**config.mk**
```make
export PLATFORM = ihp-sg13g2
export DESIGN_NAME = iuq_ic_miss_arb
export DESIGN_NICKNAME = d
export VERILOG_FILES = /design/src/rtl/iuq_ic_miss_arb.sv
export SDC_FILE = /design/constraint.sdc
export NUM_CORES = 1
export LEC_CHECK = 0
export ABC_AREA = 1
export BUFFER_PORTS_ARGS = -buffer_cell sg13g2_buf_4
export CAP_MARGIN = 25
export CORE_MARGIN = 20
export CORE_UTILIZATION = 50
export DETAILED_ROUTE_END_ITERATION = 12
export PLACE_DENSITY = 0.9
export SLEW_MARGIN = 40
export SYNTH_ARGS = -nofsm -noshare
export SYNTH_HDL_FRONTEND = slang
export SYNTH_SLANG_ARGS = --single-unit
```
**constraint.sdc**
```tcl
create_clock -name clk -period 3.6 [get_ports clk]
set_input_delay 0.36 -clock clk [delete_from_list [all_inputs] [get_ports clk]]
set_output_delay 0.36 -clock clk [all_outputs]
set_load 0.01 [all_outputs]
```
**src/rtl/iuq_ic_miss_arb.sv**
```systemverilog
// iuq_ic_miss_arb: round-robin L2 request arbiter and in-flight miss tracker
// for the icache reload path. It issues one pending miss per cycle under
// credit flow control and compares each new miss address with the
// addresses already in flight.
//
// Ports:
//   sm_req/sm_ci/sm_addr/sm_cancel  per-SM pending request, CI flag,
//                                   line address and iu2 flush cancel
//   sm_release                      tag reload done, free tracker entry
//   new_miss_addr / addr_match      iu2 miss address vs in-flight tags
//   sm_gnt                          one-hot grant pulse back to the SMs
//   l2_req_*                        registered L2 request (tag/addr/ci)
//   l2_credit_ret / credit_err      credit return, sticky credit error
//
// Build option: define IUQ_MISS_ARB_ADDR_MATCH_EN to keep the tracker
// address storage and comparator. Otherwise addr_match is tied to 0.
module iuq_ic_miss_arb #(
    parameter int NUM_SM  = 4,
    parameter int CREDITS = 2,
    parameter int AW      = 42
) (
    input  logic                 clk,
    input  logic                 rst_n,
    input  logic [NUM_SM-1:0]    sm_req,
    input  logic [NUM_SM-1:0]    sm_ci,
    input  logic [NUM_SM*AW-1:0] sm_addr,
    input  logic [NUM_SM-1:0]    sm_cancel,
    input  logic [NUM_SM-1:0]    sm_release,
    input  logic [AW-1:0]        new_miss_addr,
    output logic                 addr_match,
    output logic [NUM_SM-1:0]    sm_gnt,
    output logic                 l2_req_val,
    output logic [2:0]           l2_req_tag,
    output logic [AW-1:0]        l2_req_addr,
    output logic                 l2_req_ci,
    input  logic                 l2_credit_ret,
    output logic                 credit_err
);

    localparam logic [2:0] CRED_MAX = 3'(CREDITS);

    logic [2:0]        cred;
    logic [2:0]        rr;
    logic [NUM_SM-1:0] trk_v;
    logic [NUM_SM-1:0] elig;
    logic [7:0]        elig_x;
    logic              win;
    logic [2:0]        g;
    logic [NUM_SM-1:0] gnt_oh;
    logic [AW-1:0]     sel_addr;
    logic              sel_ci;

    // A tag already in flight is never eligible, so an early re-request
    // by an SM is simply ignored until its release.
    assign elig   = sm_req & ~sm_cancel & ~trk_v;
    assign elig_x = 8'(elig);

    always_comb begin
        win = 1'b0;
        g   = 3'd0;
        for (int k = 0; k < NUM_SM; k++) begin
            if (!win && elig_x[3'((int'(rr) + k) % NUM_SM)]) begin
                win = 1'b1;
                g   = 3'((int'(rr) + k) % NUM_SM);
            end
        end
        if (cred == 3'd0) begin
            win = 1'b0;
        end
    end

    always_comb begin
        gnt_oh   = '0;
        sel_addr = '0;
        sel_ci   = 1'b0;
        for (int i = 0; i < NUM_SM; i++) begin
            if (g == 3'(i)) begin
                gnt_oh[i] = win;
                sel_addr  = sm_addr[i*AW +: AW];
                sel_ci    = sm_ci[i];
            end
        end
    end

    always_ff @(posedge clk or negedge rst_n) begin
        if (!rst_n) begin
            sm_gnt      <= '0;
            l2_req_val  <= 1'b0;
            l2_req_tag  <= 3'd0;
            l2_req_addr <= '0;
            l2_req_ci   <= 1'b0;
            rr          <= 3'd0;
            trk_v       <= '0;
        end else begin
            sm_gnt     <= gnt_oh;
            l2_req_val <= win;
            // Grant set beats a same-cycle release of that tag.
            trk_v      <= (trk_v & ~sm_release) | gnt_oh;
            if (win) begin
                l2_req_tag  <= g;
                l2_req_addr <= sel_addr;
                l2_req_ci   <= sel_ci;
                rr          <= 3'((int'(g) + 1) % NUM_SM);
            end
        end
    end

    // Issue with a same-cycle return nets to no change. A return with the
    // pool already full is dropped and flagged.
    always_ff @(posedge clk or negedge rst_n) begin
        if (!rst_n) begin
            cred       <= CRED_MAX;
            credit_err <= 1'b0;
        end else begin
            if (win && !l2_credit_ret) begin
                cred <= cred - 3'd1;
            end else if (!win && l2_credit_ret) begin
                if (cred >= CRED_MAX) begin
                    credit_err <= 1'b1;
                end else begin
                    cred <= cred + 3'd1;
                end
            end
        end
    end

`ifdef IUQ_MISS_ARB_ADDR_MATCH_EN
    logic [AW-1:0] trk_addr [NUM_SM];

    always_ff @(posedge clk or negedge rst_n) begin
        if (!rst_n) begin
            for (int i = 0; i < NUM_SM; i++) begin
                trk_addr[i] <= '0;
            end
        end else begin
            for (int i = 0; i < NUM_SM; i++) begin
                if (gnt_oh[i]) begin
                    trk_addr[i] <= sel_addr;
                end
            end
        end
    end

    // The entry being granted this cycle is not yet in trk_addr, so its
    // address is bypassed straight from the winning SM.
    always_comb begin
        addr_match = win && (sel_addr == new_miss_addr);
        for (int i = 0; i < NUM_SM; i++) begin
            if (trk_v[i] && (trk_addr[i] == new_miss_addr)) begin
                addr_match = 1'b1;
            end
        end
    end
`else
    logic unused_miss_addr;
    assign unused_miss_addr = ^new_miss_addr;
    assign addr_match       = 1'b0;
`endif

endmodule

```
**Word-level counts from Yosys, hierarchy flattened**

Cells that the tools add are included.

- Register bits: 61
- Input port bits: 229
- Output and inout bits: 53

- Add/subtract/negate cells: 6
- $lt $le $gt $ge: 5
- Equality and inequality tests: 4
- Multiplexer cells: 35
- Bitwise logic cells: 11
- Reduce and logical (&&, ||, !) cells: 18

Operator list:

| kind | count |
|---|---|
| $mux 42 | 4 |
| $mux 1 | 20 |
| $mux 3 | 6 |
| $lt 3x5->1 const B | 3 |
| $and 4x4->4 | 3 |
| $not 4->4 | 3 |
| $bmux 1 s3 | 3 |
| $eq 3x2->1 const B | 2 |
| $logic_not 3->1 | 2 |
| $reduce_or 2->1 | 3 |
| $logic_and 1x1->1 | 5 |
| $logic_not 1->1 | 5 |
| $add 2x1->2 const B | 2 |
| $add 2x2->2 const B | 2 |
| $lt 2x4->1 const B | 1 |
| $or 4x4->4 | 1 |
| $add 3x1->3 const B | 1 |
| $and 1x1->1 const A | 3 |
| $eq 3x1->1 const B | 1 |
| $ge 3x2->1 const B | 1 |
| $reduce_and 3->1 | 1 |
| $sub 3x1->3 const B | 1 |
| $bmux 1 s2 | 1 |
| $mux 2 | 1 |
| 4 further kinds | 4 |

**Depth between registers and ports, before layout**

Gate-level depths: netlist of run 1.

- Depth in word-level cells: 20
- Gate-level depth with buffers: 18
- Depth with buffers taken out: 15

**Worst setup path before layout of run 1**

OpenSTA, ideal clock, no wires.

- Kind: input-to-reg
- From: input sm_req[0]
- To: register l2_req_addr[10]
- Setup time: 0.120 ns
- Arrival time: 1.388 ns
- Path slack: 2.092 ns
- Cell stages on the path: 15
- Buffers on the path: 3
- Cell sequence: inv_1 > nor2_1 > nand3_1 > nand2_1 > nor2_2 > nor2b_1 > nor2b_1 > nand3_1 > buf_4 > nor2_2 > buf_8 > buf_4 > a21oi_1 > nor2b_1 > nor2b_1

- Longest elaborated chain between the ends: 19
- Elaborated cells on any way between the ends: 36

RTL lines:

| what | line | source |
|---|---|---|
| start, declared | 24 | `input logic [NUM_SM-1:0] sm_req,` |
| $and 4x4->4 * (2 in series) | 55 | `assign elig = sm_req & ~sm_cancel & ~trk_v;` |
| $bmux 1 s2 | 62 | `if (!win && elig_x[3'((int'(rr) + k) % NUM_SM)]) begin` |
| $mux 1 (implied by the code) | 62 |  |
| $mux 1 | 62 |  |
| $logic_not 1->1 | 62 |  |
| $logic_and 1x1->1 | 62 |  |
| $mux 1 | 62 |  |
| $logic_not 1->1 | 62 |  |
| $logic_and 1x1->1 | 62 |  |
| $mux 1 | 62 |  |
| $logic_not 1->1 | 62 |  |
| $logic_and 1x1->1 | 62 |  |
| $mux 3 | 62 |  |
| $logic_not 3->1 | 77 | `if (g == 3'(i)) begin` |
| $mux 42 (4 in series) | 77 |  |
| end signal, assigned | 101 | `l2_req_addr <= sel_addr;` |
| end, declared | 34 | `output logic [AW-1:0] l2_req_addr,` |

Mark *: on every way between the ends. The rest lies on a longest branch, timed or not. The select of a mux whose other input is x is not followed.
A chain may end at the register's enable or synchronous reset.

**Worst setup path after layout of run 1**

- From: register rr[0]
- To: register l2_req_addr[7]

- Longest elaborated chain between the ends: 19
- Elaborated cells on any way between the ends: 43

RTL lines:

| what | line | source |
|---|---|---|
| start, declared | 43 | `logic [2:0] rr;` |
| start signal, assigned | 103 | `rr <= 3'((int'(g) + 1) % NUM_SM);` |
| $add 2x1->2 | 62, 64 |  |
| $reduce_or 2->1 (no line) | n/a |  |
| $and 1x1->1 (no line) | n/a |  |
| $bmux 1 s3 | 62 |  |
| $mux 1 (implied by the code) (2 in series) | 62 |  |
| $logic_and 1x1->1 | 62 |  |
| $mux 1 | 62 |  |
| $logic_not 1->1 | 62 |  |
| $logic_and 1x1->1 | 62 |  |
| $mux 1 | 62 |  |
| $logic_not 1->1 | 62 |  |
| $logic_and 1x1->1 | 62 |  |
| $mux 3 | 62 |  |
| $logic_not 3->1 | 77 |  |
| $mux 42 (4 in series) | 77 |  |

Several ways; a longest one is shown, not always the timed one. The select of a mux whose other input is x is not followed.

==> metrics.md, run 1 <==
| Metric | Value |
|---|---|
| Primary FF master, synth | dfrbpq_1 |
| Initial antenna violation count | 0 |
| Commonest cells in the netlist | nand3_1 (146), nor2b_1 (92), nand2_1 (77) |
| Register area | 2940 um^2 |
| Number of fillers in the final layout | 674 |
| CTS Buffer Depth | 2 |
| Die area | 26,800 um^2 |
| First-pass detailed-route iteration total | 4 |
| Post-cts gate resize count | 0 |
| DRT Wirelength | 24,000 um |
| Status | complete, but fails checks |
| Later-pin clock latency in the skew report | 0.33 ns |
| Port buffer count | 237 |
| Cts hold-fix bufs | 0 |
| Register bit total from synthesis | 60 |
| Htree depth | 4 |
| Multi-input logic area | 4060 um^2 |
| Inserted Clock Buffers | 17 |
| Max-slew violations | 0 |
| Core area | 14,900 um^2 |
| YS warnings | 1 |
| Fin crit share | 0.686 |
| Critical Path RT | 3.81 ns |
| DIE WIDTH | 164 um |
| RSZ-0062 raised after global routing | no |
| I/O pin cnt | 282 |
| Fin. Hold Viols | 0 |
| ANT nets after route | 0 |
| Pin count of the biggest net entering global routing | 17 |
| First-pass GRT wire length | 35,600 um |
| Starting density of the core | 0.513 |
| Vias in the first global route | 5,034 |
| Number of diodes | 0 |
| Final min period | 2.47 ns |
| Critical path startpoint category | flip-flop |
| CTS Root Cell | buf_4 |
| Syn Area/Cell | 13.2 um^2 |
| Global Route Usage Sum | 0.120 |
| Dpl cell area | 11,000 um^2 |
| Cell Area, Synth | 7650 um^2 |
| Remaining DRCs | 0 |
| Max-Cap Viols | 0 |
| Final Instance Area | 11,400 um^2 |
| Synth area leaders | dfrbpq_1 (38%), nand3_1 (17%), nor2b_1 (11%), nand2_1 (7.3%), nand2b_1 (5.5%) |
| RePlAce Congestion | 0.629 |
| Worst Hold Class | primary input to flip-flop |
| Clock transition at path regs | 0.03 ns |
| Die Ht | 164 um |
| Worst-path fanout max | 8 |
| CTS tree | done |
| Via/cell ratio | 5.72 |
| Num rows | 32 |
| Crit end category | flip-flop |
| Synthesis-to-layout area growth | 49.3% |
| N_taps | 0 |
| Top cell type's share of synthesized area | 0.384 |
| Clock Sinks | 60 |
| Total grt overflow | 0 |
| Count leader, synth | nand3_1 |
| # Post-CTS Setup Buffers | 0 |
| Fraction of layout cells with a size suffix above 1 | 0.328 |
| Vias | 4,912 |
| Routed len/inst | 28.0 um |
| Gate Count Post-Synth | 581 |
| Worst path arrival time | 2.68 ns |
| Worst slew margin | 0.828 |
| Unique cell type count in the Yosys netlist | 25 |
| Post-Route Skew | 0.00388 ns |
| Layout Nets | 1,085 |
| Setup Crit Path Kind | flip-flop to flip-flop |
| Final HPWL DP | 20,300 um |
| Post-Route Setup TNS | 0 ns |
| Worst Max-Slew Pin Slew | 0.431 ns |
| F_max | 405 MHz |
| Seq/Total Area, Yosys | 0.384 |
| Max-fanout violation count | 1 |
| Setup Viol. Count Final | 0 |
| Synth area leader | dfrbpq_1 |
| Failing checks | max-fanout violations |
| Starting DRC count in detailed routing | 286 |
-- final cells by class --
class	instances	share of cell area
Multi-Input combinational cell	458	0.355
Timing Repair Buffer	299	0.341
Sequential cell	60	0.257
Clock buffer	17	0.0343
Inverter	18	0.00921
Clock inverter	4	0.00191
Tie cell	2	0.00127
-- state kept, by name, indices dropped and copies added (netlist names) --
register and count:
l2_req_val 1, sm_gnt 4, cred 3, l2_req_tag 2, l2_req_addr 42, rr 2, credit_err 1, l2_req_ci 1
trk_v 4
-- kinds of logic after synthesis --
family,synth area share
other,0.000949
xor gates and xnor gates,0.00569
AOI/OAI and AO/OA,0.0486
DFF,0.384
and+or+nand+nor,0.476
buffers and inverters,0.0847
-- worst paths after layout --
check	slack [ns]	cells past startpoint	end	startpoint
setup / recovery	1.13	16	l2_req_addr[7]	rr[0]
hold / removal	0.17	2	trk_v[2]	sm_release[2]
setup reg to reg	1.13	16	l2_req_addr[7]	rr[0]
hold reg to reg	0.30	2	l2_req_tag[0]	l2_req_tag[0]
max in group asynchronous	2.35	5	l2_req_addr[0]	rst_n
min in group asynchronous	0.21	1	l2_req_addr[25]	rst_n
-- cell usage in the layout (no fill, tap or decap) --
master    count
nor3_1        1
nor2b_2      10
inv_1        20
nand4_1       1
nand2_2       5
xor2_1        1
nor2_2        8
nor2_1       26
tielo         2
o21ai_1       7
nor3_2        1
a21oi_1      34
buf_4       238
buf_8        16
nand3b_1      1
nand2_1      77
nand3_1     146
xnor2_1       2
nor2b_1      92
inv_2         1
dfrbpq_1     60
buf_2         1
buf_1        61
nand2b_1     46
inv_4         1
-- metrics by stage --
step | hold WS [ns] | setup slack, ns | utilization | std cells
finish | 0.174 | 1.13 | 0.765 | 858
global route | 0.147 | 0.899 | 0.765 | 858
CTS | 0.160 | 1.16 | 0.765 | 858
detailed placement | 0.281 | 1.15 | 0.738 | 837
global placement | 0.280 | 1.28 | 0.738 | 837
floorplan | 0.275 | 2.09 | - | 582
-- worst max-delay path, stage by stage, from the launching register on --
cell and delay, ns:
dfrbpq_1 0.19, buf_1 0.16, inv_4 0.05, buf_1 0.17
nand3_1 0.14, nand2_1 0.09, nor2_2 0.06, nor2b_1 0.08
nor2b_1 0.06, nand3_1 0.36, nor2_2 0.31, buf_1 0.24
buf_1 0.20, nand2_1 0.09, nand3_1 0.07, nor2b_1 0.04
nor2b_1 0.05
-- per-layer routing --
layer,vias to the layer above,global-route usage,wire [um]
Metal1,2491,-,-
Metal5,-,0,41
Metal2,2209,0.315,12800
Metal3,208,0.176,9760
Metal4,4,0.00878,1390
Power of run 1 is not shown: default switching activity piles up to over one toggle a cycle in this logic, so the estimate is an artifact.
==> inputs of run 2 (changes only) <==
--- a/config.mk
+++ b/config.mk
@@ -9,9 +9,9 @@
 export BUFFER_PORTS_ARGS = -buffer_cell sg13g2_buf_4
 export CAP_MARGIN = 25
 export CORE_MARGIN = 20
-export CORE_UTILIZATION = 50
+export CORE_UTILIZATION = 42
 export DETAILED_ROUTE_END_ITERATION = 12
-export PLACE_DENSITY = 0.9
+export PLACE_DENSITY = 0.81
 export SLEW_MARGIN = 40
 export SYNTH_ARGS = -nofsm -noshare
 export SYNTH_HDL_FRONTEND = slang
==> constraint.sdc (replaced) <==
create_clock -name clk -period 2.2 [get_ports clk]
set_input_delay 0.22 -clock clk [delete_from_list [all_inputs] [get_ports clk]]
set_output_delay 0.22 -clock clk [all_outputs]
set_load 0.01 [all_outputs]
==> metrics.md, run 2 (synthesis results as in run 1) <==
| Metric | Value |
|---|---|
| Clock Sinks | 60 (unchanged) |
| Worst-path fanout max | 8 (unchanged) |
| Metal3 WL post-DR | 10,600 um (was 9760 um) |
| Later-pin clock latency in the skew report | 0.32 ns (was 0.33 ns) |
| Max-fanout violation count | 1 (unchanged) |
| RePlAce Congestion | 0.626 (was 0.629) |
| Worst slew margin | 0.861 (was 0.828) |
| Most common cell after layout, fill and taps aside | buf_4 (unchanged) |
| F_max | 485 MHz (was 405 MHz) |
| Via/cell ratio | 5.54 (was 5.72) |
| Synthesis-to-layout area growth | 50.6% (was 49.3%) |
| Number of diodes | 0 (unchanged) |
| Setup Viol. Count Final | 0 (unchanged) |
| DIE WIDTH | 175 um (was 164 um) |
| DRT Wirelength | 24,100 um (was 24,000 um) |
| I/O pin cnt | 282 (unchanged) |
| Remaining DRCs | 0 (unchanged) |
| Worst Hold Class | primary input to flip-flop (unchanged) |
| Die area | 30,600 um^2 (was 26,800 um^2) |
| Initial antenna violation count | 0 (unchanged) |
| Starting density of the core | 0.443 (was 0.513) |
| Final WS setup | 0.138 ns (was 1.13 ns) |
| Core area | 17,300 um^2 (was 14,900 um^2) |
| Setup Crit Path Kind | flip-flop to flip-flop (unchanged) |
| CTS tree | done (unchanged) |
| Biggest register | l2_req_addr (unchanged) |
| Fraction of layout cells with a size suffix above 1 | 0.333 (was 0.328) |
| Post-Route Skew | 0.00542 ns (was 0.00388 ns) |
| Crit end category | flip-flop (unchanged) |
| Pin count of the biggest net entering global routing | 17 (unchanged) |
| Pre-CTS WS | 0.0188 ns (was 1.15 ns) |
| Largest registers | l2_req_addr (42), sm_gnt (4), trk_v (4) (unchanged) |
| Max-Cap Viols | 0 (unchanged) |
| Clock transition at path regs | 0.03 ns (about the same) |
| Htree depth | 4 (unchanged) |
| Routed len/inst | 27.8 um (was 28.0 um) |
| First-pass GRT wire length | 36,300 um (was 35,600 um) |
| CTS Root Cell | buf_4 (unchanged) |
| Failing checks | max-fanout violations (unchanged) |
| Max-slew violations | 0 (unchanged) |
| Global Route Usage Sum | 0.105 (was 0.120) |
| Max reg flops | 42 (unchanged) |
| Total grt overflow | 0 (unchanged) |
| ANT nets after route | 0 (unchanged) |
| Final Non-Filler Cells | 867 (was 858) |
| Fin crit share | 0.937 (was 0.686) |
| Vias in the first global route | 5,004 (was 5,034) |
| Commonest non-fill, non-tap cells in the layout | buf_4 (239), nand3_1 (146), nor2b_1 (92) (was buf_4 (238), nand3_1 (146), nor2b_1 (92)) |
| Critical Path RT | 2.40 ns (was 3.81 ns) |
| WL Metal2 | 12,700 um (was 12,800 um) |
| Num rows | 34 (was 32) |
| Starting DRC count in detailed routing | 256 (was 286) |
| Status | complete, but fails checks (unchanged) |
| Die Ht | 175 um (was 164 um) |
| Layout Nets | 1,094 (was 1,085) |
| Port buffer count | 237 (unchanged) |
| CTS Buffer Depth | 2 (unchanged) |
| Fin. Hold Viols | 0 (unchanged) |
| Inserted Clock Buffers | 17 (unchanged) |
| Final min period | 2.06 ns (was 2.47 ns) |
| RSZ-0062 raised after global routing | no (unchanged) |
| N_taps | 0 (unchanged) |
| Final HPWL DP | 20,700 um (was 20,300 um) |
| Detail Route Metal4 WL | 794 um (was 1390 um) |
| Worst Max-Slew Pin Slew | 0.350 ns (was 0.431 ns) |
| Critical path startpoint category | flip-flop (unchanged) |
| Worst path arrival time | 2.26 ns (was 2.68 ns) |
| Post-Route Setup TNS | 0 ns (unchanged) |
| Dpl cells | 844 (was 837) |
| First-pass detailed-route iteration total | 5 (was 4) |
| Vias | 4,802 (was 4,912) |
| Post-Route Utilization | 0.667 (was 0.765) |
==> run 2: changes by cell type in the layout (fill, tap and decap cells not counted), sizes merged <==
cell,previous run,this run
buf,316,325
==> run 2: layout make-up <==
type | count | area [um^2]
Fill cell | 892 | 5750
Timing Repair Buffer | 308 | 3990
Tie cell | 2 | 14.5
Multi-Input combinational cell | 458 | 4060
Sequential cell | 60 | 2940
Clock buffer | 17 | 392
Clock inverter | 4 | 21.8
Inverter | 18 | 105
==> run 2: repair_timing <==
item                                    CTS  global route
pin swaps                                 1             0
endpoints found under the setup margin    1             9
setup buffers                             2             0
gates resized for setup                   0             2
hold buffers                              0             0
==> run 2: stage by stage <==
step	area (um^2)	hold WS, ns
floorplan	7660	0.275
global placement	11100	0.280
detailed placement	11100	0.286
CTS	11500	0.0295
global route	11500	0.0198
finish	11500	0.0372
==> run 2: worst max-delay path: stages, from the launching register on <==
cell and delay (ns):
dfrbpq_1 0.25, buf_1 0.15, xnor2_1 0.17, inv_2 0.08, nand3_1 0.12, nand2_2 0.09
nand3b_1 0.10, nand3_1 0.06, buf_4 0.11, buf_1 0.11, buf_1 0.17, buf_1 0.22
nand3_1 0.13, nand3_1 0.08, nor2b_1 0.04, nor2b_1 0.05
==> run 2: routing by layer <==
metal / part of all wire / vias up / GRT usage
Metal5: 0.00033 / - / 0
Metal1: - / 2516 / -
Metal3: 0.44 / 152 / 0.163
Metal4: 0.033 / 4 / 0.00294
Metal2: 0.53 / 2130 / 0.268
==> run 2: final timing paths <==
kind	from	endpoint	slack [ns]	depth (start not counted)
worst max-delay path	rr[0]	l2_req_addr[22]	0.14	15
worst min-delay path	sm_release[2]	trk_v[2]	0.04	2
worst max register to register	rr[0]	l2_req_addr[22]	0.14	15
worst min register to register	credit_err	credit_err	0.29	1
max in group asynchronous	rst_n	l2_req_addr[17]	1.56	3
min in group asynchronous	rst_n	l2_req_addr[35]	0.11	1
Power of run 2 is left out for the same reason.
